<file path="config.mk">
export PLATFORM = ihp-sg13g2
export DESIGN_NAME = alu_secuencial_flat
export DESIGN_NICKNAME = d
export VERILOG_FILES = /design/src/rtl/alu_secuencial_pkg.sv /design/src/rtl/alu_secuencial_if.sv /design/src/rtl/alu_secuencial_iter_nucleo.sv /design/src/rtl/alu_secuencial.sv /design/src/flat_wrapper.sv
export SDC_FILE = /design/constraint.sdc
export NUM_CORES = 1
export LEC_CHECK = 0
export ABC_CLOCK_PERIOD_IN_PS = 2029
export BUFFER_PORTS_ARGS = -buffer_cell sg13g2_buf_2
export CAP_MARGIN = 20
export CORE_ASPECT_RATIO = 0.75
export CORE_MARGIN = 20
export CORE_UTILIZATION = 60
export DETAILED_ROUTE_END_ITERATION = 16
export PLACE_DENSITY_LB_ADDON = 0.25
export SLEW_MARGIN = 20
export SYNTH_ARGS = -nofsm -noshare
export SYNTH_HDL_FRONTEND = slang
export SYNTH_HIERARCHICAL = 1
export SYNTH_SLANG_ARGS = --single-unit
export TNS_END_PERCENT = 100
</file>
<file path="constraint.sdc">
create_clock -name clk -period 2.03 [get_ports clk]
set_input_delay 0.3045 -clock clk [delete_from_list [all_inputs] [get_ports clk]]
set_output_delay 0.3045 -clock clk [all_outputs]
set_load 0.01 [all_outputs]
</file>
<file path="src/rtl/alu_secuencial_pkg.sv">
// Shared types for the sequential ALU: opcode encoding, FSM states and
// the two's-complement overflow helper.
package alu_pkg;

  // Opcode encoding inherited from the combinational 4-bit ALU.
  // OP_NULA is only the reset value of the latched opcode; it is not a valid op.
  typedef enum logic [3:0] {
    OP_NULA  = 4'b0000,
    OP_SUMA  = 4'b0001,
    OP_RESTA = 4'b0010,
    OP_MULT  = 4'b0011,
    OP_DIV   = 4'b0100,
    OP_MOD   = 4'b0101,
    OP_AND   = 4'b0110,
    OP_OR    = 4'b0111,
    OP_XOR   = 4'b1000,
    OP_SHL   = 4'b1001,
    OP_SHR   = 4'b1010
  } op_e;

  // Controller states: idle/accepting, or running an iterative op.
  typedef enum logic {
    REPOSO = 1'b0,
    ITERA  = 1'b1
  } estado_e;

  // Signed overflow of A+B (resta=0) or A-B (resta=1), from sign bits only.
  function automatic logic desborde_c2(input logic sa, input logic sb,
                                       input logic sr, input logic resta);
    logic sb_ef;
    sb_ef = sb ^ resta;
    return (sa == sb_ef) && (sr != sa);
  endfunction

endpackage

</file>
<file path="src/rtl/alu_secuencial_if.sv">
// Operand/result bus between the datapath controller and the ALU.
interface alu_secuencial_if #(
  parameter int N = 4
);
  logic         inicio;
  logic [3:0]   selector;
  logic [N-1:0] entrada1;
  logic [N-1:0] entrada2;
  logic [N-1:0] resultado;
  logic         carry;
  logic         cero;
  logic         negativo;
  logic         desbordamiento;
  logic         op_invalida;
  logic         ocupado;
  logic         listo;

  // Requester side: issues operations and reads results.
  modport master (
    output inicio, selector, entrada1, entrada2,
    input  resultado, carry, cero, negativo, desbordamiento,
    input  op_invalida, ocupado, listo
  );

  // ALU side.
  modport slave (
    input  inicio, selector, entrada1, entrada2,
    output resultado, carry, cero, negativo, desbordamiento,
    output op_invalida, ocupado, listo
  );
endinterface

</file>
<file path="src/rtl/alu_secuencial_iter_nucleo.sv">
// Iterative core: shift-add multiplier and restoring divider, one step per paso.
// Outputs show the value AFTER the step being applied this cycle, so the
// controller can capture the final result on the same edge as the last step.
module alu_iter_nucleo #(
  parameter int N = 4
) (
  input  logic           clk,
  input  logic           rst,
  input  logic           carga_i,
  input  logic           paso_i,
  input  logic           es_mult_i,
  input  logic [N-1:0]   a_i,
  input  logic [N-1:0]   b_i,
  output logic [2*N-1:0] producto_o,
  output logic [N-1:0]   cociente_o,
  output logic [N-1:0]   residuo_o
);

  logic           es_mult_q;
  logic [2*N-1:0] acum_q, acum_d;
  logic [2*N-1:0] mcand_q, mcand_d;
  logic [N-1:0]   mplier_q, mplier_d;
  logic [N-1:0]   resto_q, resto_d;
  logic [N-1:0]   coc_q, coc_d;
  logic [N-1:0]   divisor_q;
  logic [N:0]     resto_desp;
  logic [N:0]     resto_rest;

  // One step of each algorithm, computed from the current iteration registers.
  always_comb begin
    // Shift-add: add the shifted multiplicand when the multiplier LSB is set.
    acum_d   = acum_q + (mplier_q[0] ? mcand_q : '0);
    mcand_d  = mcand_q << 1;
    mplier_d = mplier_q >> 1;
    // Restoring division: bring down the next dividend bit, trial-subtract.
    // With a zero divisor the trial always succeeds, giving an all-ones
    // quotient and a remainder equal to the dividend.
    resto_desp = {resto_q, coc_q[N-1]};
    resto_rest = resto_desp - {1'b0, divisor_q};
    if (resto_desp >= {1'b0, divisor_q}) begin
      resto_d = resto_rest[N-1:0];
      coc_d   = {coc_q[N-2:0], 1'b1};
    end else begin
      resto_d = resto_desp[N-1:0];
      coc_d   = {coc_q[N-2:0], 1'b0};
    end
  end

  assign producto_o = acum_d;
  assign cociente_o = coc_d;
  assign residuo_o  = resto_d;

  // Load operands on carga, otherwise advance the selected algorithm on paso.
  always_ff @(posedge clk or posedge rst) begin
    if (rst) begin
      es_mult_q <= 1'b0;
      acum_q    <= '0;
      mcand_q   <= '0;
      mplier_q  <= '0;
      resto_q   <= '0;
      coc_q     <= '0;
      divisor_q <= '0;
    end else if (carga_i) begin
      es_mult_q <= es_mult_i;
      acum_q    <= '0;
      mcand_q   <= {{N{1'b0}}, a_i};
      mplier_q  <= b_i;
      resto_q   <= '0;
      coc_q     <= a_i;
      divisor_q <= b_i;
    end else if (paso_i) begin
      if (es_mult_q) begin
        acum_q   <= acum_d;
        mcand_q  <= mcand_d;
        mplier_q <= mplier_d;
      end else begin
        resto_q <= resto_d;
        coc_q   <= coc_d;
      end
    end
  end

endmodule

</file>
<file path="src/rtl/alu_secuencial.sv">
// Registered N-bit ALU: single-cycle logic/arith/shift ops, iterative
// mult/div/modulo behind an inicio/ocupado/listo handshake.
module alu_secuencial
  import alu_pkg::*;
#(
  parameter int N = 4
) (
  input  logic             clk,
  input  logic             rst,
  alu_secuencial_if.slave  bus
);

  localparam int            CW       = (N > 2) ? $clog2(N) : 1;
  localparam logic [CW-1:0] CONT_INI = CW'(N - 1);
  localparam logic [N:0]    N_LIM    = (N + 1)'(N);

  estado_e        estado_q, estado_d;
  logic [CW-1:0]  cont_q, cont_d;
  op_e            op_q, op_d;
  logic           b_cero_q, b_cero_d;
  logic [N-1:0]   res_q, res_d;
  logic           carry_q, carry_d;
  logic           cero_q, cero_d;
  logic           neg_q, neg_d;
  logic           desb_q, desb_d;
  logic           inv_q, inv_d;
  logic           listo_q, listo_d;

  logic           carga, paso, es_mult;
  logic [2*N-1:0] producto;
  logic [N-1:0]   cociente, residuo;

  logic [N-1:0]   a, b;
  logic [N:0]     suma_w, resta_w, shl_w, shr_w;
  logic [N-1:0]   r1_res;
  logic           r1_c, r1_n, r1_v, r1_inv, es_iter;
  logic [N-1:0]   it_res;

  assign a       = bus.entrada1;
  assign b       = bus.entrada2;
  assign es_mult = (bus.selector == OP_MULT);

  alu_iter_nucleo #(.N(N)) u_nucleo (
    .clk        (clk),
    .rst        (rst),
    .carga_i    (carga),
    .paso_i     (paso),
    .es_mult_i  (es_mult),
    .a_i        (a),
    .b_i        (b),
    .producto_o (producto),
    .cociente_o (cociente),
    .residuo_o  (residuo)
  );

  // Single-cycle results and flags for the opcode currently on the bus.
  always_comb begin
    // NOTE: every variable written here gets a default first, so no path
    // through the case leaves it unassigned and no latch is inferred.
    suma_w  = {1'b0, a} + {1'b0, b};
    resta_w = {1'b0, a} - {1'b0, b};
    shl_w   = {1'b0, a} << b;  // bit N is the last bit shifted out
    shr_w   = {a, 1'b0} >> b;  // bit 0 is the last bit shifted out
    r1_res  = '0;
    r1_c    = 1'b0;
    r1_n    = 1'b0;
    r1_v    = 1'b0;
    r1_inv  = 1'b0;
    es_iter = 1'b0;
    case (bus.selector)
      OP_SUMA: begin
        r1_res = suma_w[N-1:0];
        r1_c   = suma_w[N];
        r1_n   = suma_w[N-1];
        r1_v   = desborde_c2(a[N-1], b[N-1], suma_w[N-1], 1'b0);
      end
      OP_RESTA: begin
        r1_res = resta_w[N-1:0];
        r1_c   = resta_w[N];
        r1_n   = resta_w[N-1];
        r1_v   = desborde_c2(a[N-1], b[N-1], resta_w[N-1], 1'b1);
      end
      OP_AND: r1_res = a & b;
      OP_OR:  r1_res = a | b;
      OP_XOR: r1_res = a ^ b;
      OP_SHL: begin
        if ({1'b0, b} < N_LIM) begin
          r1_res = shl_w[N-1:0];
          r1_c   = shl_w[N];
        end
      end
      OP_SHR: begin
        if ({1'b0, b} < N_LIM) begin
          r1_res = shr_w[N:1];
          r1_c   = shr_w[0];
        end
      end
      OP_MULT, OP_DIV, OP_MOD: es_iter = 1'b1;
      default: r1_inv = 1'b1;
    endcase
  end

  // Final iterative result selected by the latched opcode.
  always_comb begin
    case (op_q)
      OP_MULT: it_res = producto[N-1:0];
      OP_DIV:  it_res = cociente;
      default: it_res = residuo;
    endcase
  end

  // Controller: accept ops in REPOSO, step the core in ITERA, write outputs.
  always_comb begin
    estado_d = estado_q;
    cont_d   = cont_q;
    op_d     = op_q;
    b_cero_d = b_cero_q;
    res_d    = res_q;
    carry_d  = carry_q;
    cero_d   = cero_q;
    neg_d    = neg_q;
    desb_d   = desb_q;
    inv_d    = inv_q;
    listo_d  = 1'b0;
    carga    = 1'b0;
    paso     = 1'b0;
    case (estado_q)
      REPOSO: begin
        if (bus.inicio) begin
          if (es_iter) begin
            carga    = 1'b1;
            estado_d = ITERA;
            cont_d   = CONT_INI;
            op_d     = op_e'(bus.selector);
            b_cero_d = (b == '0);
          end else begin
            res_d   = r1_res;
            carry_d = r1_c;
            cero_d  = (r1_res == '0);
            neg_d   = r1_n;
            desb_d  = r1_v;
            inv_d   = r1_inv;
            listo_d = 1'b1;
          end
        end
      end
      ITERA: begin
        paso   = 1'b1;
        cont_d = cont_q - 1'b1;
        if (cont_q == '0) begin
          estado_d = REPOSO;
          cont_d   = '0;
          listo_d  = 1'b1;
          res_d    = it_res;
          cero_d   = (it_res == '0);
          neg_d    = 1'b0;
          inv_d    = 1'b0;
          if (op_q == OP_MULT) begin
            carry_d = |producto[2*N-1:N];
            desb_d  = |producto[2*N-1:N];
          end else begin
            carry_d = 1'b0;
            desb_d  = b_cero_q;
          end
        end
      end
      default: estado_d = REPOSO;
    endcase
  end

  // State and output registers; reset aborts any op in flight.
  always_ff @(posedge clk or posedge rst) begin
    // NOTE: non-blocking assignments so every register samples the
    // pre-edge values, independent of statement order.
    if (rst) begin
      estado_q <= REPOSO;
      cont_q   <= '0;
      op_q     <= OP_NULA;
      b_cero_q <= 1'b0;
      res_q    <= '0;
      carry_q  <= 1'b0;
      cero_q   <= 1'b0;
      neg_q    <= 1'b0;
      desb_q   <= 1'b0;
      inv_q    <= 1'b0;
      listo_q  <= 1'b0;
    end else begin
      estado_q <= estado_d;
      cont_q   <= cont_d;
      op_q     <= op_d;
      b_cero_q <= b_cero_d;
      res_q    <= res_d;
      carry_q  <= carry_d;
      cero_q   <= cero_d;
      neg_q    <= neg_d;
      desb_q   <= desb_d;
      inv_q    <= inv_d;
      listo_q  <= listo_d;
    end
  end

  assign bus.resultado      = res_q;
  assign bus.carry          = carry_q;
  assign bus.cero           = cero_q;
  assign bus.negativo       = neg_q;
  assign bus.desbordamiento = desb_q;
  assign bus.op_invalida    = inv_q;
  assign bus.listo          = listo_q;
  assign bus.ocupado        = (estado_q == ITERA);

endmodule

</file>
<file path="src/flat_wrapper.sv">
// flat-port wrapper written by rule: the top's interface ports become plain ports
module alu_secuencial_flat import alu_pkg::*;
#(
  parameter int N = 4
)
  (clk, rst, bus_inicio, bus_selector, bus_entrada1, bus_entrada2, bus_resultado, bus_carry, bus_cero, bus_negativo, bus_desbordamiento, bus_op_invalida, bus_ocupado, bus_listo);
  alu_secuencial_if #(.N(N)) bus_i ();
  input  logic clk;
  input  logic rst;
  input wire logic [$bits(bus_i.inicio)-1:0] bus_inicio;
  input wire logic [$bits(bus_i.selector)-1:0] bus_selector;
  input wire logic [$bits(bus_i.entrada1)-1:0] bus_entrada1;
  input wire logic [$bits(bus_i.entrada2)-1:0] bus_entrada2;
  output wire logic [$bits(bus_i.resultado)-1:0] bus_resultado;
  output wire logic [$bits(bus_i.carry)-1:0] bus_carry;
  output wire logic [$bits(bus_i.cero)-1:0] bus_cero;
  output wire logic [$bits(bus_i.negativo)-1:0] bus_negativo;
  output wire logic [$bits(bus_i.desbordamiento)-1:0] bus_desbordamiento;
  output wire logic [$bits(bus_i.op_invalida)-1:0] bus_op_invalida;
  output wire logic [$bits(bus_i.ocupado)-1:0] bus_ocupado;
  output wire logic [$bits(bus_i.listo)-1:0] bus_listo;
  assign bus_i.inicio = bus_inicio;
  assign bus_i.selector = bus_selector;
  assign bus_i.entrada1 = bus_entrada1;
  assign bus_i.entrada2 = bus_entrada2;
  assign bus_resultado = bus_i.resultado;
  assign bus_carry = bus_i.carry;
  assign bus_cero = bus_i.cero;
  assign bus_negativo = bus_i.negativo;
  assign bus_desbordamiento = bus_i.desbordamiento;
  assign bus_op_invalida = bus_i.op_invalida;
  assign bus_ocupado = bus_i.ocupado;
  assign bus_listo = bus_i.listo;
  alu_secuencial #(.N(N)) u_core (.clk(clk), .rst(rst), .bus(bus_i));
endmodule
</file>
# --- Yosys cells after proc, flatten, opt, wreduce, memory -nomap -nowiden ---
# Cells that the tools add are included.
word_totals:
  out_inout_bits: 11
  romBits: 0
  n_memories: 0
  reg_bits: 51
  ramBits: 0
  elab_cells: 137
  latch_bits: 0
op_classes:
  addsub: 5
  div_mod_pow: 0
  n_mul: 0
  n_reduce_logical: 16
  n_lt_le_gt_ge: 2
  muxes: 68
  eq_ne: 21
  n_bitwise: 5
  n_shift: 2
op_table:
  columns: ["op", "n"]
  rows:
  - ["$mux W4", 15]
  - ["$mux W8", 7]
  - ["$mux W1", 29]
  - ["$pmux W4 S7", 1]
  - ["$eq A4 B3 Y1 const B", 5]
  - ["$pmux W1 S2", 9]
  - ["$pmux W4 S2", 2]
  - ["$eq A4 B2 Y1 const B", 3]
  - ["$eq A4 B4 Y1 const B", 3]
  - ["$logic_not A4 Y1", 3]
  - ["$reduce_or A10 Y1", 1]
  - ["$add A8 B8 Y8", 1]
  - ["$mux W2", 3]
  - ["$ne A2 B2 Y1 const B", 3]
  - ["$reduce_and A2 Y1", 3]
  - ["$reduce_and A3 Y1", 2]
  - ["$add A4 B4 Y5", 1]
  - ["$ge A5 B4 Y1", 1]
  - ["$shl A4 B4 Y5", 1]
  - ["$shr A5 B4 Y5", 1]
  - ["$sub A4 B4 Y5", 1]
  - ["$and A4 B4 Y4", 1]
  - ["$eq A4 B1 Y1 const B", 1]
  - ["$lt A4 B3 Y1 const B", 1]
  - ["other kinds (15)", 21]

# --- Depth between registers and ports, before layout ---
# Gate-level depths: netlist of the first run.
logic_depth:
  ltp_word: 8
  depth_mapped: 12
  ltp_nobuf: 12

# --- Modules after synthesis ---
# Netlist of the first run, hierarchy kept.
by_module_without_submodules:
  columns: ["module", "area_each_um2", "seq_area_each_um2", "instances", "cells_each"]
  rows:
  - ["alu_iter_nucleo", 4171.0, 1616.6, 1, 284]
  - ["alu_secuencial", 3198.3, 881.8, 1, 251]

# --- Least setup slack after synthesis of the first run ---
# OpenSTA, ideal clock, no wires.
synth_path:
  path_kind: "register -> register"
  from: "reg u_core.u_nucleo.acum_q[5]"
  to: "reg u_core.desb_q, in the netlist u_core/bus.desbordamiento"
  period_less_slack_ns: 1.585
  arrival_time_ns: 1.461
  stages_incl_launch_ff: 13
  slack_ns: 0.445
  path_cell_list: "dfrbpq_1 buf_8 nand2_2 a221oi_1 a21oi_1 a221oi_1 nor2_1 xnor2_1 nor4_1 nand2b_1 o21ai_1 a22oi_1 o21ai_1"
synth_between:
  elab_chain_len: 5
synth_rtl:
  columns: ["element", "line", "rtl"]
  rows:
  - ["from (decl)", "alu_secuencial_iter_nucleo.sv:20", "logic [2*N-1:0] acum_q, acum_d;"]
  - ["from (signal assigned)", "alu_secuencial_iter_nucleo.sv:73", "acum_q <= acum_d;"]
  - ["$add A8 B8 Y8", "alu_secuencial_iter_nucleo.sv:32", "acum_d = acum_q + (mplier_q[0] ? mcand_q : '0);"]
  - ["net u_core.producto[7]", "alu_secuencial.sv:30", "logic [2*N-1:0] producto;"]
  - ["$reduce_or A4 Y1", "alu_secuencial.sv:160", "desb_d = |producto[2*N-1:N];"]
  - ["$mux W1", "alu_secuencial.sv:158", "if (op_q == OP_MULT) begin"]
  - ["$mux W1", "alu_secuencial.sv:150", "if (cont_q == '0) begin"]
  - ["$pmux W1 S2", "alu_secuencial.sv:127", "case (estado_q)"]
  - ["to (signal assigned)", "alu_secuencial.sv:196", "desb_q <= desb_d;"]
  - ["to (decl)", "alu_secuencial.sv:25", "logic desb_q, desb_d;"]
# The timed path passes the listed nets, and every way through them passes these cells. The select of a mux whose other input is x is not followed.
# A chain may end at the register's enable or synchronous reset.

# --- Worst setup path after layout of the first run ---
layout_path:
  from: "reg u_core.u_nucleo.acum_q[5]"
  to: "reg u_core.carry_q, in the netlist u_core/bus.carry"
layout_between:
  elab_chain_len: 5
layout_rtl:
  columns: ["element", "line", "rtl"]
  rows:
  - ["$add A8 B8 Y8", "alu_secuencial_iter_nucleo.sv:32", null]
  - ["net u_core.producto[7]", "alu_secuencial.sv:30", null]
  - ["$reduce_or A4 Y1", "alu_secuencial.sv:159", "carry_d = |producto[2*N-1:N];"]
  - ["$mux W1", "alu_secuencial.sv:158", null]
  - ["$mux W1", "alu_secuencial.sv:150", null]
  - ["$pmux W1 S2", "alu_secuencial.sv:127", null]
  - ["to (signal assigned)", "alu_secuencial.sv:193", "carry_q <= carry_d;"]
  - ["to (decl)", "alu_secuencial.sv:22", "logic carry_q, carry_d;"]
# The timed path passes the listed nets, and every way through them passes these cells. The select of a mux whose other input is x is not followed.

==> results of run 1 <==
[flip-flops by register name (all words and copies together) (netlist names), 2 cells and up]
name                       count
u_core/u_nucleo/mplier_q       4
u_core/u_nucleo/divisor_q      4
u_core/u_nucleo/mcand_q        8
u_core/cont_q                  2
u_core/u_nucleo/acum_q         8
u_core/u_nucleo/coc_q          4
u_core/bus.resultado           4
u_core/op_q                    4
u_core/u_nucleo/resto_q        4
[synth_stat cells (7+ instances only)]
library cell     number
sg13g2_a21o_1        11
sg13g2_a21oi_1       42
sg13g2_a221oi_1      10
sg13g2_a22oi_1       20
sg13g2_and2_1        10
sg13g2_buf_1         21
sg13g2_buf_8          7
sg13g2_dfrbpq_1      51
sg13g2_inv_1         33
sg13g2_mux2_1        23
sg13g2_nand2_1       51
sg13g2_nand2b_1      16
sg13g2_nand3_1       22
sg13g2_nand4_1       11
sg13g2_nor2_1        42
sg13g2_nor2b_1       18
sg13g2_nor3_1        11
sg13g2_nor4_1         7
sg13g2_o21ai_1       54
sg13g2_or2_1         10
sg13g2_xnor2_1       19
sg13g2_xor2_1         8
[cells by family (layout without fill, tap and decap cells)]
family / Yosys count / after routing / share of synthesized area, %
flip-flops: 51 / 51 / 33.9
AND/OR/NAND/NOR: 225 / 225 / 27.2
multiplexers: 24 / 24 / 6.18
buffers and inverters: 70 / 124 / 8.57
XOR/XNOR: 27 / 27 / 5.32
AO/OA/AOI/OAI: 138 / 138 / 18.8
[routing by layer]
metal | vias to the layer above | global-route usage (%)
Metal1 | 2001 | -
Metal2 | 1818 | 21.0
Metal3 | 169 | 15.7
Metal4 | 6 | 0.104
Metal5 | - | 0
[final cells by class]
cell class,count,area [µm²],area share [%]
flip-flops and latches,51,2500,32.5
clock buffers,9,131,1.70
multi-input cells,414,4250,55.2
inverters,33,180,2.33
repair buffers,77,608,7.90
clock inverters,5,27.2,0.354
[critical path, stage by stage, from the launching register on]
cell             delay [ns]
sg13g2_dfrbpq_1        0.23
sg13g2_buf_1           0.17
sg13g2_nor2_1          0.09
sg13g2_a221oi_1        0.17
sg13g2_a21oi_1         0.12
sg13g2_a221oi_1        0.23
sg13g2_nor2_1          0.08
sg13g2_xnor2_1         0.11
sg13g2_nor4_1          0.17
sg13g2_nand2b_1        0.13
sg13g2_a21oi_1         0.07
sg13g2_a21oi_1         0.09
sg13g2_a21oi_1         0.05
[where the power goes]
part / switching, mW / internal, mW
clock network: 0.232 / 0.171
registers: 0.225 / 1.85
logic: 0.780 / 0.600
[timing repair]
item,4_1_cts,5_1_grt
setup endpoints to repair,0,2
gates resized for setup,0,1
hold endpoints to repair,0,0
setup buffers,0,1
[stage by stage]
stage | cell area (µm²) | instances | utilization [%] | setup WS (ns)
after floorplan | 7370 | 535 | - | 0.445
after global placement | 7520 | 574 | 64.9 | 0.288
after detailed placement | 7520 | 574 | 64.9 | 0.159
after CTS | 7680 | 588 | 66.3 | 0.146
after global routing | 7690 | 589 | 66.4 | 0.0202
final | 7690 | 589 | 66.4 | 0.195
[final timing paths]
kind | from | end | slack, ns | cells after the start
max in group asynchronous | rst | u_core/u_nucleo/mplier_q[1]$_DFFE_PP0P_ | 1.19 | 4
min in group asynchronous | rst | u_core/u_nucleo/resto_q[2]$_DFFE_PP0P_ | 0.32 | 2
setup reg to reg | u_core/u_nucleo/acum_q[5]$_DFFE_PP0P_ | u_core/bus.carry$_DFFE_PP0P_ | 0.19 | 12
setup / recovery | u_core/u_nucleo/acum_q[5]$_DFFE_PP0P_ | u_core/bus.carry$_DFFE_PP0P_ | 0.19 | 12
hold / removal | u_core/bus.resultado[2]$_DFFE_PP0P_ | u_core/bus.resultado[2]$_DFFE_PP0P_ | 0.29 | 2
hold reg to reg | u_core/bus.resultado[2]$_DFFE_PP0P_ | u_core/bus.resultado[2]$_DFFE_PP0P_ | 0.29 | 2
==> flow_summary.rst, run 1 <==
.. list-table::
   :header-rows: 1

   * - Metric
     - Value
   * - Max-slew headroom
     - between 80% and 90%
   * - CP max FO
     - 8
   * - Number of inserted diodes
     - 0
   * - Post-Synthesis Cells
     - about 540
   * - Arrival time reported for the critical path endpoint
     - 1.95 ns
   * - Transition time of the tightest slew-check pin
     - 0.360 ns
   * - Area added between synthesis and finish
     - 4.41%
   * - Total length of routed Metal3 wires
     - approximately 7400 µm
   * - Die height
     - 136 µm
   * - IO Count
     - 26
   * - Via/cell ratio
     - ~6.8
   * - Max Buffers Root-to-Sink
     - 2
   * - Final Routed Wirelength
     - 15,100 µm
   * - Post-layout minimum cycle time
     - between 1.5 and 2 ns
   * - Synthesized net count
     - 550
   * - Metal2 Routed Length
     - 6850 µm
   * - First DRT Iteration DRCs
     - about 340
   * - Total global-route track usage
     - under 10%
   * - Top post-synthesis cells by area
     - sg13g2_dfrbpq_1, sg13g2_o21ai_1, sg13g2_mux2_1, sg13g2_a21oi_1, sg13g2_nand2_1
   * - Number of failing setup endpoints in the final timing report
     - 0
   * - Share of synthesized area occupied by flip-flops and latches
     - 33.9%
   * - Pin count of the biggest net entering global routing
     - 9
   * - Via count of the first global-routing pass
     - 3,987
   * - Buffer cell driving the clock tree root
     - sg13g2_buf_4
   * - Synth Register Bits
     - between 50 and 60
   * - Library cell occupying the most area in the post-synthesis netlist
     - sg13g2_dfrbpq_1
   * - Clock tree from TritonCTS
     - built
   * - Path category of the worst min-delay check
     - reg -> reg
   * - Final Slew Violations
     - 0
   * - Final-layout worst hold slack
     - between 0.2 and 0.3 ns
   * - Pwr Density
     - 501 nW/µm²
   * - First-pass DRT Iterations
     - 5
   * - # hold bufs at CTS
     - 0
   * - Synth top area share
     - about a third
   * - Total power of the final layout
     - roughly 3.9 mW
   * - Unrepaired setup endpoints after global routing
     - no
   * - Setup TNS Final
     - 0 ns
   * - Via count
     - about 4,000
   * - Kind of critical path
     - reg -> reg
   * - Number of antenna violations at the first check in global routing
     - 0
   * - Main synth FF type
     - sg13g2_dfrbpq_1
   * - Clock latency on the worst-skew pair
     - 0.24 ns
   * - Synth cell types
     - 38
   * - Die Area
     - approximately 23,000 µm²
   * - Mapped cell area
     - 7370 µm²
   * - Number of max-fanout violations in the final report
     - 0
   * - Deepest level of the CTS H-tree
     - 3
   * - Yosys synthesis warning count
     - 5
   * - Clock-pin slew reported for the worst setup and hold paths after clock tree synthesis
     - 0.05 ns
   * - Ratio of final minimum period to clock period
     - 90.4%
   * - Number of maximum-capacitance violations
     - 0
   * - Endpoints failing hold
     - 0
   * - Tap Count
     - 0
   * - Kind of end point of the critical path
     - register
   * - Die W
     - ~170 µm
   * - Most common library cell in the layout ignoring fill and taps
     - sg13g2_o21ai_1
   * - Count of buffers inserted at the top-level ports
     - 25
   * - Most frequent cells in the layout
     - sg13g2_o21ai_1, sg13g2_nand2_1, sg13g2_dfrbpq_1
   * - Wire length of the first global-routing pass
     - about 24,000 µm
   * - Half-perimeter wire length after detailed placement
     - roughly 12,000 µm
   * - Highest Clock Rate
     - around 540 MHz
   * - Layout net count
     - ~600
   * - Pleak
     - between 200 and 300 nW
   * - Residual overflow from global routing
     - 0
   * - Std-Cell Rows
     - 24
   * - Placer Congestion
     - roughly 0.48
   * - Nature of the critical path startpoint
     - register
   * - Metal4 layer wire length in the routed design
     - roughly 800 µm
   * - Final-layout fill cell count
     - 590
   * - Layout cell share with drive strength beyond 1
     - about 7.6%
   * - Number of sinks on the clock net
     - between 50 and 60
   * - Clock buffers created by TritonCTS
     - 9
   * - Clock Skew
     - ~0.0056 ns
   * - Floorplan core area
     - approximately 12,000 µm²
   * - Syn Area/Cell
     - between 10 and 15 µm²
   * - DRT antenna net count
     - 0
   * - Average wire per cell in the routed design
     - approximately 26 µm
   * - Effective utilization at floorplan
     - a little under two thirds
   * - Uppermost routed layer
     - Metal5
   * - Status
     - finished clean
   * - Maximum ir drop on the vdd rail
     - slightly above 8 mV
   * - Count of unresolved DRC violations after routing
     - 0
   * - Worst endpoint required time
     - approximately 2.1 ns
Note: power is estimated with default switching activity, not from simulation.
==> run 2: changes to the inputs <==
BUFFER_PORTS_ARGS = not set   (was -buffer_cell sg13g2_buf_2)
DONT_BUFFER_PORTS = 1   (was not set)
PLACE_DENSITY = 0.77   (was not set)
PLACE_DENSITY_LB_ADDON = not set   (was 0.25)
==> run 2 against run 1 <==
Sequential power up 2%. Hold slack worse by 0.10 ns. Worst setup slack worse by 0.099 ns. Critical path depth unchanged. Final area down 4.5%. Largest cell class unchanged. Highest routed layer is now Metal4. Critical endpoint unchanged. Combinational power down 9%. Via count down 2.5%.
==> flow_summary.rst, run 2 (same netlist as run 1, synthesis figures left out) <==
.. list-table::
   :header-rows: 1

   * - Metric
     - Value
   * - Status
     - finished clean
   * - Tap Count
     - 0
   * - Max Buffers Root-to-Sink
     - 2
   * - Count of buffers inserted at the top-level ports
     - 0
   * - Wire length of the first global-routing pass
     - 23,600 µm
   * - Pwr Density
     - between 500 and 600 nW/µm²
   * - Average wire per cell in the routed design
     - roughly 28 µm
   * - Clock-pin slew reported for the worst setup and hold paths after clock tree synthesis
     - 0.05 ns
   * - Setup TNS Final
     - 0 ns
   * - Final Slew Violations
     - 0
   * - Transition time of the tightest slew-check pin
     - around 0.32 ns
   * - First DRT Iteration DRCs
     - ~380
   * - Pleak
     - 296 nW
   * - Post-layout minimum cycle time
     - between 1.5 and 2 ns
   * - Buffer cell driving the clock tree root
     - sg13g2_buf_4
   * - Deepest level of the CTS H-tree
     - 3
   * - Placed instance area
     - 7140 µm²
   * - Effective utilization at floorplan
     - between 60 and 70%
   * - Layout net count
     - 560
   * - Clock buffers created by TritonCTS
     - 9
   * - Unrepaired setup endpoints after global routing
     - no
   * - Reg2Reg Launch Point
     - u_core/u_nucleo/mcand_q[1]$_DFFE_PP0P_
   * - Max-slew headroom
     - between 80% and 90%
   * - Clock tree from TritonCTS
     - built
   * - Most frequent cell on the critical path
     - sg13g2_a21oi_1
   * - Most frequent cells in the layout
     - sg13g2_o21ai_1, sg13g2_nand2_1, sg13g2_dfrbpq_1
   * - Number of antenna violations at the first check in global routing
     - 0
   * - Layout cell share with drive strength beyond 1
     - under 10%
   * - Via/cell ratio
     - between 7 and 8
   * - Via count
     - between 3,000 and 4,000
   * - Number of sinks on the clock net
     - 51
   * - Ratio of final minimum period to clock period
     - 95.3%
   * - Path category of the worst min-delay check
     - in -> reg
   * - Util after Layout
     - a little under two thirds
   * - Number of max-fanout violations in the final report
     - 0
   * - Kind of cell adding the most delay to the critical path
     - compound AO/OA/AOI/OAI gates
   * - Most common library cell in the layout ignoring fill and taps
     - sg13g2_o21ai_1
   * - IO Count
     - 26
   * - Kind of critical path
     - reg -> reg
   * - Number of failing setup endpoints in the final timing report
     - 0
   * - Critical Path, Cell by Cell
     - a22oi_1 -> o21ai_1 -> buf_1 -> nand3_1 -> a221oi_1 -> nor2_1 -> xnor2_1 -> nor4_1 -> nand2b_1 -> a21oi_1 -> a21oi_1 -> a21oi_1
   * - Final design instance area without fill
     - around 7300 µm²
   * - Number of inserted diodes
     - 0
   * - Largest registers
     - u_core/u_nucleo/acum_q (8), u_core/u_nucleo/mcand_q (8)
   * - Min-Delay Startpoint
     - bus_entrada2[1]
   * - Area added between synthesis and finish
     - -0.295%
   * - Worst endpoint required time
     - between 2 and 2.5 ns
   * - First-pass DRT Iterations
     - 4
   * - Total power of the final layout
     - ~3.8 mW
   * - Slowest cell on the critical path
     - sg13g2_o21ai_1
   * - Final-layout worst hold slack
     - between 0.15 and 0.2 ns
   * - Longest individual stage delay on the worst path
     - 0.29 ns
   * - Arrival time reported for the critical path endpoint
     - 2.05 ns
   * - Half-perimeter wire length after detailed placement
     - around 12,000 µm
   * - FF-to-FF path depth
     - 12
   * - Std-Cell Rows
     - 24
   * - Die W
     - around 170 µm
   * - Total global-route track usage
     - 8.93%
   * - Count of unresolved DRC violations after routing
     - 0
   * - CP max FO
     - 7
   * - Clock latency on the worst-skew pair
     - approximately 0.24 ns
   * - Endpoints failing hold
     - 0
   * - Clock Skew
     - 0.00684 ns
   * - Highest Clock Rate
     - between 500 and 600 MHz
   * - Final Routed Wirelength
     - between 15,000 and 20,000 µm
   * - Via count of the first global-routing pass
     - approximately 3,700
   * - Die height
     - between 100 and 150 µm
   * - Pin count of the biggest net entering global routing
     - 19
   * - Residual overflow from global routing
     - 0
   * - R2R Path End
     - u_core/bus.carry$_DFFE_PP0P_
   * - Placer Congestion
     - a little under 0.5
   * - Maximum ir drop on the vdd rail
     - 5.40 mV
   * - Worst min-delay path endpoint
     - u_core/u_nucleo/divisor_q[1]$_DFFE_PP0P_
   * - Die Area
     - around 23,000 µm²
   * - Number of maximum-capacitance violations
     - 0
   * - Register-to-register path setup slack
     - approximately 0.096 ns
   * - Kind of end point of the critical path
     - register
   * - Final-layout fill cell count
     - between 600 and 700
   * - Nature of the critical path startpoint
     - register
   * - Hold Path Depth
     - 2
   * - Crit path buffers/inverters
     - 1
   * - DRT antenna net count
     - 0
   * - Floorplan core area
     - approximately 12,000 µm²
## run 2: changes by cell type in the layout (fill, tap and decap cells not counted)
cell / delta
sg13g2_buf_1: -14
sg13g2_buf_2: -27
## run 2: per-stage QoR
step | setup slack [ns] | std cells
floorplan | 0.445 | 535
global placement | 0.259 | 528
detailed placement | 0.143 | 528
CTS | 0.124 | 542
global route | 0.0237 | 548
finish | 0.0960 | 548
## run 2: worst max-delay path by stage
stage	start	to	slack [ns]	cells past startpoint
2_1_floorplan	bus_selector[1]	u_core/u_nucleo/acum_q[0]$_DFFE_PP0P_	0.45	10
3_3_place_gp	u_core/u_nucleo/acum_q[5]$_DFFE_PP0P_	u_core/bus.desbordamiento$_DFFE_PP0P_	0.26	11
3_5_place_dp	u_core/u_nucleo/acum_q[5]$_DFFE_PP0P_	u_core/bus.carry$_DFFE_PP0P_	0.14	11
4_1_cts	u_core/u_nucleo/acum_q[5]$_DFFE_PP0P_	u_core/bus.carry$_DFFE_PP0P_	0.12	11
5_1_grt	u_core/u_nucleo/mcand_q[1]$_DFFE_PP0P_	u_core/bus.desbordamiento$_DFFE_PP0P_	0.02	12
6_report	u_core/u_nucleo/mcand_q[1]$_DFFE_PP0P_	u_core/bus.carry$_DFFE_PP0P_	0.1	12
## run 2: report_power, final
| part | total [mW] | switching (mW) | internal [mW] |
|---|---|---|---|
| Sequential | 2.11 | 0.262 | 1.85 |
| Clock | 0.408 | 0.237 | 0.171 |
| Combinational | 1.26 | 0.707 | 0.554 |
| Total | 3.78 | 1.20 | 2.57 |
## run 2: final cells by class
class	count	area, µm²	area share [%]
Clock buffer	9	131	1.78
Clock inverter	5	27.2	0.370
Inverter	33	180	2.44
Multi-Input combinational cell	414	4250	57.9
Sequential cell	51	2500	34.0
Timing Repair Buffer	36	261	3.56
## run 2: per-layer routing
metal	track usage, %	wire length [µm]
Metal5	0	0
Metal4	0.145	729
Metal3	15.7	7460
Metal2	20.6	6940
## run 2: repair_timing
item	CTS	global route
endpoints found under the setup margin	0	2
setup buffers	0	6
hold buffers	0	0
hold endpoints to repair	0	0
resized for setup	0	1
==> run 3: changes to the inputs <==
CORE_UTILIZATION = 45   (was 60)
PLACE_DENSITY = not set   (was 0.77)
==> run 3 against run 2 <==
Worst setup slack worse by 0.0061 ns. Combinational power is essentially flat. Total power grew 4.9%. Via count decreased by 1.4%. Count of clock-buffer cells in the layout is the same.
==> flow_summary.rst, run 3 (same netlist as run 1, synthesis figures left out) <==
.. list-table::
   :header-rows: 1

   * - Metric
     - Value
   * - Clock tree from TritonCTS
     - built
   * - Largest registers
     - u_core/u_nucleo/acum_q (8), u_core/u_nucleo/mcand_q (8)
   * - Tap Count
     - 0
   * - Kind of cell adding the most delay to the critical path
     - simple AND/OR/NAND/NOR gates
   * - Die height
     - 151 µm
   * - Clock buffers created by TritonCTS
     - 9
   * - Average wire per cell in the routed design
     - ~28 µm
   * - Clock Skew
     - slightly below 0.005 ns
   * - Number of inserted diodes
     - 0
   * - Final Routed Wirelength
     - approximately 15,000 µm
   * - Transition time of the tightest slew-check pin
     - between 0.3 and 0.4 ns
   * - Buffer cell driving the clock tree root
     - sg13g2_buf_8
   * - Area added between synthesis and finish
     - 1.23%
   * - Util after Layout
     - between 40% and 50%
   * - Min-Delay Startpoint
     - bus_entrada1[1]
   * - Layout net count
     - about 560
   * - Post-layout minimum cycle time
     - a little under 2 ns
   * - Slowest cell on the critical path
     - sg13g2_dfrbpq_1
   * - Pin count of the biggest net entering global routing
     - 19
   * - Clock latency on the worst-skew pair
     - between 0.15 and 0.2 ns
   * - Max-slew headroom
     - slightly below 90%
   * - First DRT Iteration DRCs
     - between 200 and 250
   * - IO Count
     - 26
   * - Final-layout fill cell count
     - roughly 950
   * - Ratio of final minimum period to clock period
     - 95.6%
   * - Worst endpoint required time
     - about 2.1 ns
   * - Via count of the first global-routing pass
     - approximately 3,700
   * - CP max FO
     - 8
   * - Number of sinks on the clock net
     - around 50
   * - DRT antenna net count
     - 0
   * - Number of maximum-capacitance violations
     - 0
   * - Placed instance area
     - 7190 µm²
   * - Kind of end point of the critical path
     - register
   * - Floorplan core area
     - approximately 16,000 µm²
   * - Pwr Density
     - about 530 nW/µm²
   * - Number of antenna violations at the first check in global routing
     - 0
   * - Final-layout worst hold slack
     - roughly 0.26 ns
   * - Std-Cell Rows
     - 28
   * - Residual overflow from global routing
     - 0
   * - Pleak
     - 534 nW
   * - Most frequent cell on the critical path
     - sg13g2_a21oi_1
   * - Clock-pin slew reported for the worst setup and hold paths after clock tree synthesis
     - roughly 0.030 ns
   * - Most frequent cells in the layout
     - sg13g2_o21ai_1, sg13g2_nand2_1, sg13g2_dfrbpq_1
   * - Arrival time reported for the critical path endpoint
     - 1.99 ns
   * - Highest Clock Rate
     - a little over 500 MHz
   * - Reg2Reg Launch Point
     - u_core/u_nucleo/mcand_q[2]$_DFFE_PP0P_
   * - Max Buffers Root-to-Sink
     - 2
   * - Longest individual stage delay on the worst path
     - between 0.2 and 0.3 ns
   * - Path category of the worst min-delay check
     - in -> reg
   * - Final design instance area without fill
     - between 7000 and 8000 µm²
   * - Critical path origin
     - u_core/u_nucleo/mcand_q[2]$_DFFE_PP0P_
   * - Metal2 Routed Length
     - between 7000 and 8000 µm
   * - Kind of critical path
     - reg -> reg
   * - Number of max-fanout violations in the final report
     - 0
   * - Critical Path, Cell by Cell
     - o21ai_1 -> a21oi_1 -> nand3_1 -> nor4_2 -> nor2_1 -> xnor2_1 -> nor4_1 -> nand2b_1 -> a21oi_1 -> a21oi_1 -> a21oi_1
   * - Status
     - finished clean
   * - Total length of routed Metal3 wires
     - 7670 µm
   * - Count of buffers inserted at the top-level ports
     - 0
   * - First-pass DRT Iterations
     - 4
   * - Half-perimeter wire length after detailed placement
     - between 10,000 and 15,000 µm
   * - Maximum ir drop on the vdd rail
     - 6.92 mV
   * - Die W
     - 188 µm
   * - Count of unresolved DRC violations after routing
     - 0
   * - Most common library cell in the layout ignoring fill and taps
     - sg13g2_o21ai_1
   * - # hold bufs at CTS
     - 0
   * - Total global-route track usage
     - roughly 7.3%
   * - Setup TNS Final
     - 0 ns
   * - Layout Cells excl Fill
     - 552
   * - Deepest level of the CTS H-tree
     - 3
   * - Crit path buffers/inverters
     - 0
   * - Layout cell share with drive strength beyond 1
     - 3.44%
   * - Nature of the critical path startpoint
     - register
   * - Metal4 layer wire length in the routed design
     - roughly 300 µm
   * - Final Slew Violations
     - 0
   * - Register-to-register path setup slack
     - between 0.08 and 0.09 ns
   * - Number of failing setup endpoints in the final timing report
     - 0
   * - Wire length of the first global-routing pass
     - 23,900 µm
   * - Effective utilization at floorplan
     - between 40 and 50%
   * - Die Area
     - between 20,000 and 30,000 µm²
   * - Via/cell ratio
     - between 6 and 7
   * - Placed insts
     - roughly 540
   * - Via count
     - approximately 3,800
   * - Placer Congestion
     - around 0.48
   * - Endpoints failing hold
     - 0
==> run 3: changes by cell type in the layout (fill, tap and decap cells not counted), sizes merged <==
cell	delta
buf	+4
==> run 3: timing repair <==
item | 4_1_cts | 5_1_grt
setup buffers | 0 | 3
gates resized for setup | 0 | 1
endpoints found under the setup margin | 0 | 2
==> run 3: worst paths after layout <==
kind	to	depth (start not counted)
worst max-delay path	u_core/bus.carry$_DFFE_PP0P_	11
worst min-delay path	u_core/u_nucleo/mcand_q[1]$_DFFE_PP0P_	1
worst max register to register	u_core/bus.carry$_DFFE_PP0P_	11
worst min register to register	u_core/cont_q[1]$_DFFE_PP0P_	2
max in group asynchronous	u_core/u_nucleo/coc_q[1]$_DFFE_PP0P_	3
min in group asynchronous	u_core/bus.resultado[2]$_DFFE_PP0P_	1
==> run 3: final cells by class <==
cell class / count / area, µm² / area share [%]
multi-input combinational: 414 / 4250 / 57.0
clock inverter: 5 / 27.2 / 0.365
inverter: 33 / 180 / 2.41
sequential: 51 / 2500 / 33.5
timing repair buffer: 40 / 292 / 3.92
clock buffer: 9 / 212 / 2.85
==> run 3: metrics by stage <==
stage	setup slack, ns	power [mW]
6_report	0.0898	3.96
5_1_grt	-0.0314	4.18
3_5_place_dp	0.0868	3.33
2_1_floorplan	0.445	3.09
4_1_cts	0.0739	3.95
3_3_place_gp	0.226	3.30
==> run 3: layer usage <==
layer | global-route usage [%] | share of wire [%]
Metal2 | 16.5 | 48
Metal4 | 0.0662 | 2.0
Metal3 | 12.9 | 50
Metal5 | 0 | 0
==> run 3: report_power, final <==
group | switching (mW) | internal (mW) | total [mW]
Combinational | 0.704 | 0.554 | 1.26
Sequential | 0.246 | 1.85 | 2.10
Clock | 0.270 | 0.334 | 0.605
Total | 1.22 | 2.74 | 3.96
